===== src/rtl/s_cla_nibble_seq_if.sv =====
// Operand/result handshake bundle for s_cla_nibble_seq: valid/ready in, valid/ready out.
interface s_cla_nibble_seq_if #(parameter int N = 16);
  logic         in_valid;
  logic         in_ready;
  logic [N-1:0] a;
  logic [N-1:0] b;
  logic         out_valid;
  logic         out_ready;
  logic [N:0]   out;
  logic         ovf;

  modport master (
    output in_valid, a, b, out_ready,
    input  in_ready, out_valid, out, ovf
  );

  modport slave (
    input  in_valid, a, b, out_ready,
    output in_ready, out_valid, out, ovf
  );
endinterface


===== src/rtl/s_cla_nibble_seq.sv =====
// Sequenced signed adder: one 4-bit CLA slice reused over N/4 cycles with a registered carry.
// Optional macro S_CLA_SEQ_OVF_EN builds the signed-overflow output; otherwise ovf is tied 0.
module s_cla_nibble_seq #(
  parameter int N = 16
) (
  input  logic              clk,
  input  logic              rst,
  s_cla_nibble_seq_if.slave bus
);
  localparam int NIB = N / 4;
  localparam int CW  = (NIB > 1) ? $clog2(NIB) : 1;
  localparam logic [CW-1:0] LAST = CW'(NIB - 1);

  localparam logic [1:0] IDLE = 2'd0;
  localparam logic [1:0] RUN  = 2'd1;
  localparam logic [1:0] DONE = 2'd2;

  generate
    if ((N % 4) != 0 || N < 4) begin : g_bad_n
      $error("s_cla_nibble_seq: N must be a multiple of 4 and >= 4");
    end
  endgenerate

  logic [1:0]    state_q, state_d;
  logic [N-1:0]  a_q, a_d, b_q, b_d;
  logic [N-1:0]  res_q, res_d, res_sh;
  logic [CW-1:0] cnt_q, cnt_d;
  logic          c_q, c_d;
  logic          sa_q, sa_d, sb_q, sb_d;
  logic [N:0]    out_q, out_d;

  // 4-bit carry-lookahead slice on the low nibble of the shift registers
  logic [3:0] g, p, s;
  logic       c1, c2, c3, c4;

  always_comb begin
    g  = a_q[3:0] & b_q[3:0];
    p  = a_q[3:0] ^ b_q[3:0];
    c1 = g[0] | (p[0] & c_q);
    c2 = g[1] | (p[1] & g[0]) | (p[1] & p[0] & c_q);
    c3 = g[2] | (p[2] & g[1]) | (p[2] & p[1] & g[0]) | (p[2] & p[1] & p[0] & c_q);
    c4 = g[3] | (p[3] & g[2]) | (p[3] & p[2] & g[1]) | (p[3] & p[2] & p[1] & g[0])
       | (p[3] & p[2] & p[1] & p[0] & c_q);
    s  = p ^ {c3, c2, c1, c_q};
  end

  // Result fills from the top nibble downward, so after N/4 shifts nibble 0 sits at the bottom
  generate
    if (N == 4) begin : g_res_n4
      assign res_sh = s;
    end else begin : g_res_nw
      assign res_sh = {s, res_q[N-1:4]};
    end
  endgenerate

`ifdef S_CLA_SEQ_OVF_EN
  logic ovf_q, ovf_d;
`endif

  always_comb begin
    state_d = state_q;
    a_d     = a_q;
    b_d     = b_q;
    res_d   = res_q;
    cnt_d   = cnt_q;
    c_d     = c_q;
    sa_d    = sa_q;
    sb_d    = sb_q;
    out_d   = out_q;
`ifdef S_CLA_SEQ_OVF_EN
    ovf_d   = ovf_q;
`endif
    case (state_q)
      IDLE: if (bus.in_valid) begin
        a_d     = bus.a;
        b_d     = bus.b;
        c_d     = 1'b0;
        cnt_d   = '0;
        sa_d    = bus.a[N-1];
        sb_d    = bus.b[N-1];
        state_d = RUN;
      end
      RUN: begin
        a_d   = a_q >> 4;
        b_d   = b_q >> 4;
        c_d   = c4;
        cnt_d = cnt_q + 1'b1;
        res_d = res_sh;
        if (cnt_q == LAST) begin
          out_d   = {sa_q ^ sb_q ^ c4, res_sh};
`ifdef S_CLA_SEQ_OVF_EN
          ovf_d   = c3 ^ c4;
`endif
          state_d = DONE;
        end
      end
      DONE: if (bus.out_ready) state_d = IDLE;
      default: state_d = IDLE;
    endcase
  end

  always_ff @(posedge clk or posedge rst) begin
    if (rst) begin
      state_q <= IDLE;
      a_q     <= '0;
      b_q     <= '0;
      res_q   <= '0;
      cnt_q   <= '0;
      c_q     <= 1'b0;
      sa_q    <= 1'b0;
      sb_q    <= 1'b0;
      out_q   <= '0;
    end else begin
      state_q <= state_d;
      a_q     <= a_d;
      b_q     <= b_d;
      res_q   <= res_d;
      cnt_q   <= cnt_d;
      c_q     <= c_d;
      sa_q    <= sa_d;
      sb_q    <= sb_d;
      out_q   <= out_d;
    end
  end

`ifdef S_CLA_SEQ_OVF_EN
  always_ff @(posedge clk or posedge rst) begin
    if (rst) ovf_q <= 1'b0;
    else     ovf_q <= ovf_d;
  end
  assign bus.ovf = ovf_q;
`else
  assign bus.ovf = 1'b0;
`endif

  assign bus.in_ready  = (state_q == IDLE);
  assign bus.out_valid = (state_q == DONE);
  assign bus.out       = out_q;
endmodule


===== src/flat_wrapper.sv =====
// flat-port wrapper written by rule: the top's interface ports become plain ports
module s_cla_nibble_seq_flat 
#(
  parameter int N = 16
)
  (clk, rst, bus_in_valid, bus_a, bus_b, bus_out_ready, bus_in_ready, bus_out_valid, bus_out, bus_ovf);
  s_cla_nibble_seq_if #(.N(N)) bus_i ();
  input  logic clk;
  input  logic rst;
  input wire logic [$bits(bus_i.in_valid)-1:0] bus_in_valid;
  input wire logic [$bits(bus_i.a)-1:0] bus_a;
  input wire logic [$bits(bus_i.b)-1:0] bus_b;
  input wire logic [$bits(bus_i.out_ready)-1:0] bus_out_ready;
  output wire logic [$bits(bus_i.in_ready)-1:0] bus_in_ready;
  output wire logic [$bits(bus_i.out_valid)-1:0] bus_out_valid;
  output wire logic [$bits(bus_i.out)-1:0] bus_out;
  output wire logic [$bits(bus_i.ovf)-1:0] bus_ovf;
  assign bus_i.in_valid = bus_in_valid;
  assign bus_i.a = bus_a;
  assign bus_i.b = bus_b;
  assign bus_i.out_ready = bus_out_ready;
  assign bus_in_ready = bus_i.in_ready;
  assign bus_out_valid = bus_i.out_valid;
  assign bus_out = bus_i.out;
  assign bus_ovf = bus_i.ovf;
  s_cla_nibble_seq #(.N(N)) u_core (.clk(clk), .rst(rst), .bus(bus_i));
endmodule

===== config.mk =====
export PLATFORM = ihp-sg13g2
export DESIGN_NAME = s_cla_nibble_seq_flat
export DESIGN_NICKNAME = d
export VERILOG_FILES = /design/src/rtl/s_cla_nibble_seq_if.sv /design/src/rtl/s_cla_nibble_seq.sv /design/src/flat_wrapper.sv
export SDC_FILE = /design/constraint.sdc
export NUM_CORES = 1
export LEC_CHECK = 0
export BUFFER_PORTS_ARGS = -buffer_cell sg13g2_buf_2
export CAP_MARGIN = 40
export CORE_ASPECT_RATIO = 1.2
export CORE_MARGIN = 17
export CORE_UTILIZATION = 40
export DETAILED_ROUTE_END_ITERATION = 7
export HOLD_SLACK_MARGIN = 0.06
export PLACE_DENSITY = 0.58
export REMOVE_ABC_BUFFERS = 1
export SLEW_MARGIN = 5
export SYNTH_ARGS = -nofsm -noshare
export SYNTH_HDL_FRONTEND = slang
export SYNTH_SLANG_ARGS = --single-unit
export TNS_END_PERCENT = 30

===== constraint.sdc =====
create_clock -name clk -period 2.5 [get_ports clk]
set_input_delay 0.75 -clock clk [delete_from_list [all_inputs] [get_ports clk]]
set_output_delay 0.75 -clock clk [all_outputs]
set_load 0.03 [all_outputs]

==> summary.md, run 1 <==
| Metric | Value |
|---|---|
| Switching share of total power | 0.269 |
| Die span in x | 142 µm |
| Initial Util | 0.417 |
| Final setup violation count | 0 |
| RSZ-0062 raised after global routing | no |
| # hold bufs at CTS | 0 |
| Count of cell types in the netlist | 25 |
| Max-slew headroom | 0.823 |
| FP Rows | 33 |
| Synthesized flop and latch total | 68 |
| Initial antenna violation count | 0 |
| Post-synthesis sequential area ratio | 0.595 |
| Power Dens Cells | roughly 670 nW/µm² |
| Hold Vio Cnt, Final | 0 |
| Global-route wire length before repair | approximately 15,000 µm |
| Mux cell area share after synthesis | 0.0778 |
| I/O Buffers | 54 |
| Fin crit period | 1.61 ns |
| Die height | 164 µm |
| Count of non-filler cells in the finished layout | ~400 |
| CP Capture Type | primary output |
| Switching pwr | 0.00119 W |
| DRT Pass-1 Iters | 4 |
| Final Util | 0.494 |
| Largest net degree at the start of global routing | 17 |
| Multi-input gate area | 2000 µm² |
| Post-DP HPWL | around 7000 µm |
| Clock latency at the later pin of the worst-skew pair | 0.33 ns |
| Max-cap violations | 0 |
| Startpoint class of the critical path | flip-flop |
| Actual transition at the worst max-transition pin | about 0.44 ns |
| Nets@finish | between 400 and 500 |
| Inst Count DP | around 370 |
| Filler cells | 798 |
| Hold path cells | 2 |
| Crit-path max FO | 4 |
| Total grt overflow | 0 |
| H-tree levels | 4 |
| Post-synthesis compound-gate area fraction | 0.130 |
| Final Max Tran Viols | 0 |
| Leak Pwr | 458 nW |
| Post-CTS Setup Repair Bufs | 0 |
| Worst min path class | flip-flop to flip-flop |
| Clock group share of total power | 0.180 |
| Final Power | 0.00443 W |
| Final worst-path cycle share | 0.642 |
| Root Driver | buf_4 |
| Via count of the first global-routing pass | 2,449 |
| Routed vias/inst | ~5.7 |
| CORE AREA | about 13,000 µm² |
| Xor/xnor share of the synthesized area | 0.0233 |
| Clock buffer depth | 2 |
| Routed wire length | 9220 µm |
| Total CTS buffers | 17 |
| DP Worst Slack | 0.705 ns |
| Storage element area | 3330 µm² |
| Die Area | 23,200 µm² |
| Combinational Power Share | 0.287 |
| Worst Slack Setup Final | about 0.9 ns |
| Via count | 2,262 |
| Internal power | between 0.003 and 0.004 W |
| CTS clock-pin slew for the worst setup and hold paths | 0.03 ns |
| Tap Cells | 0 |
| Maximum vdd ir drop | 7.06 mV |
| Share of cells above drive strength 1 | 0.193 |
| RD Place Congestion | 0.491 |
| Post-CTS sizing | 0 |
| Syn_area_per_cell | 19.0 µm² |
| Most frequent cells in the layout | dfrbpq_1, buf_2, o21ai_1, nand2_1, buf_1 |
| Critical Path RT | 1.75 ns |
| Sequential Power Share | 0.533 |
| I/O Pins | 56 |
| F_max | 0.623 GHz |
| Final ANT Viol Nets | 0 |
| Cell area after synthesis | 5600 µm² |
| Syn-to-layout area delta | 18.5% |
| Commonest non-fill, non-tap cell in the layout | dfrbpq_1 |
| DRC viols | 0 |
| Failing checks | fanout limit |
| Final setup TNS | 0 ns |
| Max-fanout violation count | 1 |
| Clk sinks | 68 |
| GRT Util Overall | 0.0580 |
| Status | finished with violations |
| Antenna Cells | 0 |
| Skew final | 0.00423 ns |
| Wire per inst | 23.4 µm |
| Cell depth of the worst flop-to-flop path | 6 |
| Simple-gate area share of the yosys netlist | 0.126 |
| CP Class | flip-flop to primary output |
| Initial DRC count | 122 |
| Largest family of logic cells by synthesized area | compound AO/OA/AOI/OAI gates |
| Critical path data arrival time | 0.86 ns |
| Post-synthesis cell count | approximately 300 |
| Syn. warnings | 1 |
| CTS tree | built |
stage by stage:
step,hold slack (ns),cell area [µm²]
finish,0.281,6630
detailed placement,0.275,6170
global route,0.300,6630
floorplan,0.262,5410
global placement,0.270,6170
CTS,0.284,6630
power by group through the flow:
stage | Clock, W | Sequential (W) | Combinational [W]
finish | 0.000800 | 0.00236 | 0.00127
global route | 0.000866 | 0.00241 | 0.00143
CTS | 0.000817 | 0.00237 | 0.00130
detailed placement | 0 | 0.00238 | 0.00129
global placement | 0 | 0.00238 | 0.00126
floorplan | 0 | 0.00244 | 0.000808
state kept, by name, indices dropped and copies added, names as in the netlist:
register,flops
u_core.cnt_q,2
u_core.bus.out,17
u_core.state_q,2
u_core.c_q,1
u_core.sa_q,1
u_core.b_q,16
u_core.res_q,12
u_core.a_q,16
u_core.sb_q,1
final timing paths:
| kind | from | endpoint | slack [ns] |
|---|---|---|---|
| max | u_core.state_q[1]$_DFFE_PP0P_ | bus_out_valid | 0.89 |
| min | u_core.a_q[10]$_DFFE_PP0P_ | u_core.a_q[10]$_DFFE_PP0P_ | 0.28 |
| max reg2reg | u_core.state_q[0]$_DFFE_PP0P_ | u_core.bus.out[16]$_DFFE_PP0P_ | 1.02 |
| min reg2reg | u_core.a_q[10]$_DFFE_PP0P_ | u_core.a_q[10]$_DFFE_PP0P_ | 0.28 |
| max in group asynchronous | rst | u_core.b_q[1]$_DFFE_PP0P_ | 1.28 |
| min in group asynchronous | rst | u_core.bus.out[4]$_DFFE_PP0P_ | 0.73 |
kinds of logic (layout without fill, tap and decap cells):
group           count (synthesis)  after routing
compound gates                 77             77
xor+xnor                        9              9
buf+inv                        32            131
flops                          68             68
mux                            24             24
other cells                     1              1
simple gates                   84             84
critical path, stage by stage, from the launching register on:
cell and delay [ns]:
dfrbpq_1 0.21, inv_1 0.08, nor2_1 0.10, buf_2 0.14
cells in the mapped netlist:
cell type | number | share of area
mux2_1 | 24 | 0.078
xor2_1 | 2 | 0.0052
or2_1 | 1 | 0.0016
inv_1 | 13 | 0.013
nor2_1 | 8 | 0.010
a221oi_1 | 1 | 0.0026
nand2b_1 | 3 | 0.0049
nor3_1 | 2 | 0.0032
nor2b_2 | 1 | 0.0023
nand3_1 | 5 | 0.0081
a22oi_1 | 10 | 0.019
and2_1 | 25 | 0.041
tielo | 1 | 0.0013
nor2b_1 | 1 | 0.0016
buf_4 | 1 | 0.0026
buf_2 | 6 | 0.0097
xnor2_1 | 7 | 0.018
o21ai_1 | 35 | 0.057
buf_8 | 2 | 0.0084
nand2_1 | 35 | 0.045
or4_1 | 3 | 0.0078
a21o_1 | 2 | 0.0045
a21oi_1 | 29 | 0.047
buf_1 | 10 | 0.013
dfrbpq_1 | 68 | 0.60
metal layers:
layer / share of wire / up-vias / wire (µm) / track usage
Metal1: - / 1247 / - / -
Metal2: 0.54 / 1007 / 4960 / 0.142
Metal5: 0 / - / 0 / 0
Metal3: 0.46 / 8 / 4250 / 0.0945
Metal4: 0.0013 / 0 / 12 / 0
cell type report:
cell class	instances	share of cell area
Sequential cell	68	0.502
Multi-Input combinational cell	194	0.302
Timing Repair Buffer	89	0.115
Clock buffer	17	0.0591
Inverter	13	0.0107
Clock inverter	12	0.00985
Tie cell	1	0.00109
Note: power is estimated with default switching activity, not from simulation.
==> inputs of run 2 (changes only) <==
--- a/config.mk
+++ b/config.mk
@@ -5,6 +5,7 @@
 export SDC_FILE = /design/constraint.sdc
 export NUM_CORES = 1
 export LEC_CHECK = 0
+export ABC_AREA = 1
 export BUFFER_PORTS_ARGS = -buffer_cell sg13g2_buf_2
 export CAP_MARGIN = 40
 export CORE_ASPECT_RATIO = 1.2
==> constraint.sdc (replaced) <==
create_clock -name clk -period 1.63 [get_ports clk]
set_input_delay 0.489 -clock clk [delete_from_list [all_inputs] [get_ports clk]]
set_output_delay 0.489 -clock clk [all_outputs]
set_load 0.03 [all_outputs]
==> summary.md, run 2 <==
| Metric | Value |
|---|---|
| Post-CTS Setup Repair Bufs | 0 (unchanged) |
| CORE AREA | 13,500 µm² (+0.45%) |
| DP Worst Slack | 0.281 ns (-0.425 ns) |
| Top cells by count, synth | dfrbpq_1, nand2_1, a21oi_1, o21ai_1, nor2_1 |
| Max-slew headroom | 0.865 (+0.0416) |
| # hold bufs at CTS | 0 (unchanged) |
| RSZ-0062 raised after global routing | no |
| Failing checks | fanout limit |
| Total grt overflow | 0 (unchanged) |
| CP Capture Type | primary output |
| Status | finished with violations |
| CTS clock-pin slew for the worst setup and hold paths | 0.03 ns (about the same) |
| DRC viols | 0 (unchanged) |
| Initial Util | 0.418 (+0.000435) |
| Antenna Cells | 0 (unchanged) |
| Final Max Tran Viols | 0 (unchanged) |
| Max reg flops | 17 (unchanged) |
| Clk sinks | 68 (unchanged) |
| I/O Pins | 56 (unchanged) |
| Routed wire length | 9020 µm (-2.2%) |
| Power Dens Cells | 1070 nW/µm² (+60%) |
| Most frequent cells in the layout | dfrbpq_1, buf_2, inv_1, nand2_1, a21oi_1 |
| Die Area | 23,300 µm² (+0.43%) |
| I/O Buffers | 54 (unchanged) |
| Inst Count DP | 405 (+11%) |
| Count leader, synth | dfrbpq_1 |
| F_max | between 0.7 and 0.8 GHz |
| Max-cap violations | 0 (unchanged) |
| Commonest non-fill, non-tap cell in the layout | dfrbpq_1 |
| Share of cells above drive strength 1 | 0.228 (+0.0352) |
| Filler cells | 811 (+1.6%) |
| Actual transition at the worst max-transition pin | 0.340 ns (-0.104 ns) |
| Clock buffer depth | 2 (unchanged) |
| Maximum vdd ir drop | 25.2 mV (+260%) |
| Total CTS buffers | 17 (unchanged) |
| Cell area after synthesis | 5630 µm² (+0.55%) |
| Post-DP HPWL | 6970 µm (-0.87%) |
| Global-route wire length before repair | 14,800 µm (-2.6%) |
| Initial antenna violation count | 0 (unchanged) |
| Synthesized flop and latch total | 68 (unchanged) |
| Root Driver | buf_4 |
| Startpoint class of the critical path | flip-flop |
| Tap Cells | 0 (unchanged) |
| RD Place Congestion | 0.511 (+4.0%) |
| Main area contributors after synthesis | dfrbpq_1, a21oi_1, o21ai_1 |
| Routed vias/inst | 5.40 (-5.9%) |
| Crit-path max FO | 4 (unchanged) |
| Critical path data arrival time | 0.81 ns (-0.05 ns) |
| Hold Vio Cnt, Final | 0 (unchanged) |
| Wire per inst | 20.8 µm (-11%) |
| Fin crit period | 1.30 ns |
| CTS tree | built |
| Max-fanout violation count | 1 (unchanged) |
| Leak Pwr | 457 nW (-0.30%) |
| CP Class | flip-flop to primary output |
| DRT Pass-1 Iters | 4 (unchanged) |
| Worst min path class | flip-flop to flip-flop |
| Final ANT Viol Nets | 0 (unchanged) |
| Final setup TNS | 0 ns (unchanged) |
| GRT Util Overall | 0.0566 (-0.00136) |
| Nets@finish | 460 (+9.5%) |
| Reg-to-reg setup timing slack | 0.34 ns (-0.68 ns) |
| FP Rows | 33 (unchanged) |
| Skew final | 0.00245 ns (-0.00178 ns) |
| Via count of the first global-routing pass | 2,529 (+3.3%) |
| Count of non-filler cells in the finished layout | 434 (+10%) |
| Largest area contributor in the netlist | dfrbpq_1 |
| Worst Slack Setup Final | 0.333 ns (-0.561 ns) |
| Post-synthesis cell count | 332 (+13%) |
| Syn_area_per_cell | 17.0 µm² (-11%) |
| Dominant synthesized flop cell | dfrbpq_1 |
| Synth top area share | 0.592 (-0.00330) |
| Clock latency at the later pin of the worst-skew pair | 0.33 ns (about the same) |
| Largest net degree at the start of global routing | 17 (unchanged) |
| Die height | 164 µm (+0.22%) |
| Final worst-path cycle share | 0.796 |
| Count of cell types in the netlist | 23 (-8.0%) |
| Via count | 2,344 (+3.6%) |
| Critical Path RT | 1.14 ns (-0.61 ns) |
| Storage element area | 3330 µm² (unchanged) |
| Die span in x | 142 µm (+0.21%) |
| Initial DRC count | 113 (-7.4%) |
| Post-CTS sizing | 0 (unchanged) |
| Final Util | 0.497 (+0.00211) |
| Multi-input gate area | 1890 µm² (-5.3%) |
| Syn. warnings | 1 (unchanged) |
| Syn-to-layout area delta | 18.9% |
| Final setup violation count | 0 (unchanged) |
| Post-synthesis sequential area ratio | 0.592 (-0.00330) |
| H-tree levels | 4 (unchanged) |
run 2: area by class of cell:
cell class,instances,share of cell area
Sequential cell,68,0.498
Multi-Input combinational cell,208,0.283
Timing Repair Buffer,92,0.119
Clock buffer,17,0.0586
Inverter,36,0.0309
Clock inverter,12,0.00976
Tie cell,1,0.00108
run 2: layer usage:
layer,GRT usage,vias up,wire [µm]
Metal5,0,-,14
Metal1,-,1309,-
Metal3,0.0948,18,4120
Metal2,0.135,1015,4820
Metal4,0.000588,2,68
run 2: cell families after synthesis:
logic type | Yosys count | synth area share
AO/OA/AOI/OAI | 88 | 0.151
flip-flops | 68 | 0.592
multiplexers | 4 | 0.0129
other | 1 | 0.00129
buffers and inverters | 55 | 0.0703
XOR/XNOR | 8 | 0.0206
AND/OR/NAND/NOR | 108 | 0.152
run 2: final timing paths:
path                                               start                            end  cells past startpoint
max in group asynchronous                            rst     u_core.a_q[15]$_DFFE_PP0P_                      4
min in group asynchronous                            rst  u_core.bus.out[3]$_DFFE_PP0P_                      2
max                        u_core.state_q[1]$_DFFE_PP0P_                  bus_out_valid                      2
min                         u_core.res_q[10]$_DFFE_PP0P_    u_core.res_q[6]$_DFFE_PP0P_                      2
min reg2reg                 u_core.res_q[10]$_DFFE_PP0P_    u_core.res_q[6]$_DFFE_PP0P_                      2
max reg2reg                u_core.state_q[0]$_DFFE_PP0P_   u_core.res_q[10]$_DFFE_PP0P_                      8
run 2: critical path, stage by stage, from the launching register on:
cell and delay, ns:
dfrbpq_1 0.21, nor2b_1 0.13, buf_2 0.13
run 2: through the flow:
| stage | total power [W] | hold slack, ns | cell area, µm² |
|---|---|---|---|
| floorplan | 0.00528 | 0.264 | 5440 |
| finish | 0.00716 | 0.289 | 6690 |
| global route | 0.00766 | 0.289 | 6690 |
| detailed placement | 0.00600 | 0.280 | 6230 |
| CTS | 0.00724 | 0.289 | 6690 |
| global placement | 0.00594 | 0.275 | 6230 |
run 2: power by group:
group,internal (W),switching (W)
Sequential,0.00341,0.000240
Combinational,0.000862,0.00143
Clock,0.000761,0.000465
==> inputs of run 3 (changes only) <==
--- a/config.mk
+++ b/config.mk
@@ -5,7 +5,7 @@
 export SDC_FILE = /design/constraint.sdc
 export NUM_CORES = 1
 export LEC_CHECK = 0
-export ABC_AREA = 1
+export ABC_AREA = 0
 export BUFFER_PORTS_ARGS = -buffer_cell sg13g2_buf_2
 export CAP_MARGIN = 40
 export CORE_ASPECT_RATIO = 1.2
@@ -13,7 +13,7 @@
 export CORE_UTILIZATION = 40
 export DETAILED_ROUTE_END_ITERATION = 7
 export HOLD_SLACK_MARGIN = 0.06
-export PLACE_DENSITY = 0.58
+export PLACE_DENSITY = 0.61
 export REMOVE_ABC_BUFFERS = 1
 export SLEW_MARGIN = 5
 export SYNTH_ARGS = -nofsm -noshare
==> constraint.sdc (replaced) <==
create_clock -name clk -period 1.1 [get_ports clk]
set_input_delay 0.33 -clock clk [delete_from_list [all_inputs] [get_ports clk]]
set_output_delay 0.33 -clock clk [all_outputs]
set_load 0.03 [all_outputs]
==> summary.md, run 3 (synthesized netlist as in run 1, its figures left out) <==
| Metric | Value |
|---|---|
| Total grt overflow | 0 (unchanged) |
| Clk sinks | 68 (unchanged) |
| Leak Pwr | 448 nW (-2.1%) |
| Final worst-path cycle share | 0.996 |
| Most frequent cells in the layout | buf_2, dfrbpq_1, o21ai_1, nand2_1, buf_1 |
| Initial antenna violation count | 0 (unchanged) |
| Maximum vdd ir drop | 14.5 mV (-42%) |
| Via count | 2,267 (-3.3%) |
| Initial DRC count | 93 (-18%) |
| Share of cells above drive strength 1 | 0.245 (+0.0170) |
| Status | finished with violations |
| Clock buffer depth | 2 (unchanged) |
| Final setup violation count | 0 (unchanged) |
| GRT Util Overall | 0.0594 (+0.00275) |
| F_max | 0.913 GHz |
| Max reg flops | 17 (unchanged) |
| Clock latency at the later pin of the worst-skew pair | 0.33 ns (about the same) |
| Failing checks | fanout limit |
| CP Capture Type | primary output |
| I/O Pins | 56 (unchanged) |
| CTS clock-pin slew for the worst setup and hold paths | 0.03 ns (about the same) |
| Critical Path RT | 0.77 ns (-0.37 ns) |
| Final Max Tran Viols | 0 (unchanged) |
| Tap Cells | 0 (unchanged) |
| H-tree levels | 4 (unchanged) |
| Metal3 wire len | 4270 µm (+3.7%) |
| Max-slew headroom | 0.890 (+0.0250) |
| DR WL Metal4 | 46 µm (-32%) |
| CP Class | flip-flop to primary output |
| Total CTS buffers | 17 (unchanged) |
| RD Place Congestion | 0.505 (-1.3%) |
| Filler cells | 780 (-3.8%) |
| Routed wire length | 9180 µm (+1.7%) |
| Global-route wire length before repair | 15,400 µm (+4.1%) |
| # hold bufs at CTS | 0 (unchanged) |
| Via count of the first global-routing pass | 2,532 (+0.12%) |
| Hold Slack | 0.178 ns (-0.111 ns) |
| Syn-to-layout area delta | 23.5% |
| Critical path data arrival time | 0.77 ns (-0.04 ns) |
| Die height | 164 µm (-0.22%) |
| Actual transition at the worst max-transition pin | 0.277 ns (-0.0628 ns) |
| Final Util | 0.515 (+0.0189) |
| Post-DP HPWL | 7000 µm (+0.41%) |
| FP Rows | 33 (unchanged) |
| Final ANT Viol Nets | 0 (unchanged) |
| Antenna Cells | 0 (unchanged) |
| Worst min path class | input pin to flip-flop |
| Max-cap violations | 0 (unchanged) |
| RSZ-0062 raised after global routing | yes |
| WL Metal2 | 4860 µm (+0.77%) |
| DRC viols | 0 (unchanged) |
| I/O Buffers | 54 (unchanged) |
| Startpoint class of the critical path | flip-flop |
| CORE AREA | 13,400 µm² (-0.44%) |
| Initial Util | 0.417 (-0.000435) |
| Die Area | 23,200 µm² (-0.43%) |
| Hold Vio Cnt, Final | 0 (unchanged) |
| Skew final | 0.00387 ns (+0.00142 ns) |
| Routed vias/inst | 5.50 (+1.9%) |
| Max-fanout violation count | 1 (unchanged) |
| CTS tree | built |
| Wire per inst | 22.3 µm (+7.1%) |
| Nets@finish | 438 (-4.8%) |
| DRT Pass-1 Iters | 4 (unchanged) |
| Power Dens Cells | 1500 nW/µm² (+40%) |
| Fin crit period | 1.10 ns |
| Crit-path max FO | 4 (unchanged) |
| Die span in x | 142 µm (-0.21%) |
| Largest net degree at the start of global routing | 17 (unchanged) |
| Root Driver | buf_4 |
| Commonest non-fill, non-tap cell in the layout | buf_2 |
run 3: changes by cell type in the layout (fill, tap and decap cells not counted), sizes merged, moves of 4 or more:
cell	delta
mux2	+20
nand2b	-14
nand2	-14
a21oi	-20
nor2	-28
a22oi	+10
o21ai	-4
inv	-23
and2	+25
buf	+15
run 3: path summary, 6_finish.rpt:
kind / startpoint / to / slack, ns / depth (start not counted)
worst min register to register: u_core.bus.out[14]$_DFFE_PP0P_ / u_core.bus.out[14]$_DFFE_PP0P_ / 0.28 / 2
min in group asynchronous: rst / u_core.bus.out[5]$_DFFE_PP0P_ / 0.39 / 3
worst min-delay path: bus_b[12] / u_core.b_q[12]$_DFFE_PP0P_ / 0.18 / 3
worst max register to register: u_core.state_q[0]$_DFFE_PP0P_ / u_core.sb_q$_DFFE_PP0P_ / 0.09 / 8
worst max-delay path: u_core.state_q[0]$_DFFE_PP0P_ / bus_out_valid / 0.005 / 3
max in group asynchronous: rst / u_core.a_q[14]$_DFFE_PP0P_ / 0.48 / 4
run 3: report_power, final:
part           total (W)  switching (W)  internal [W]
combinational    0.00320        0.00164       0.00156
sequential       0.00536       0.000441       0.00491
clock            0.00181       0.000681       0.00113
total             0.0104        0.00276       0.00761
run 3: repair_timing:
item / in CTS / in global routing
pin swaps: 1 / 2
setup endpoints to repair: 2 / 20
setup buffers: 5 / 0
gates cloned: 0 / 0
resized for setup: 11 / 8
run 3: layout make-up:
| cell class | count | area, µm² | share of cell area |
|---|---|---|---|
| sequential | 68 | 3330 | 0.482 |
| inverter | 13 | 76.2 | 0.0110 |
| tie | 1 | 7.26 | 0.00105 |
| timing repair buffer | 107 | 1030 | 0.149 |
| clock buffer | 17 | 392 | 0.0567 |
| clock inverter | 12 | 65.3 | 0.00945 |
| multi-input combinational | 194 | 2010 | 0.291 |
run 3: worst max-delay path, cell delays in order (launching register included):
cell and delay, ns:
dfrbpq_2 0.19, buf_8 0.08, nor2_2 0.08, buf_8 0.09
run 3: per-stage QoR:
stage / total power (W) / setup slack [ns] / cells / cell area (µm²) / TNS (ns)
after CTS: 0.0104 / -0.0122 / 412 / 6880 / -0.0231
after global placement: 0.00838 / 0.0666 / 378 / 6330 / 0
final: 0.0104 / 0.00458 / 412 / 6910 / 0
after detailed placement: 0.00846 / 0.0488 / 378 / 6330 / 0
after global routing: 0.0110 / -0.0433 / 412 / 6910 / -0.0850
after floorplan: 0.00738 / -1.07 / 276 / 5410 / -91.62
run 3: layer usage:
metal,vias up,GRT usage,share of wire
Metal5,-,0,0
Metal4,0,0,0.0050
Metal3,11,0.100,0.47
Metal2,968,0.141,0.53
Metal1,1288,-,-
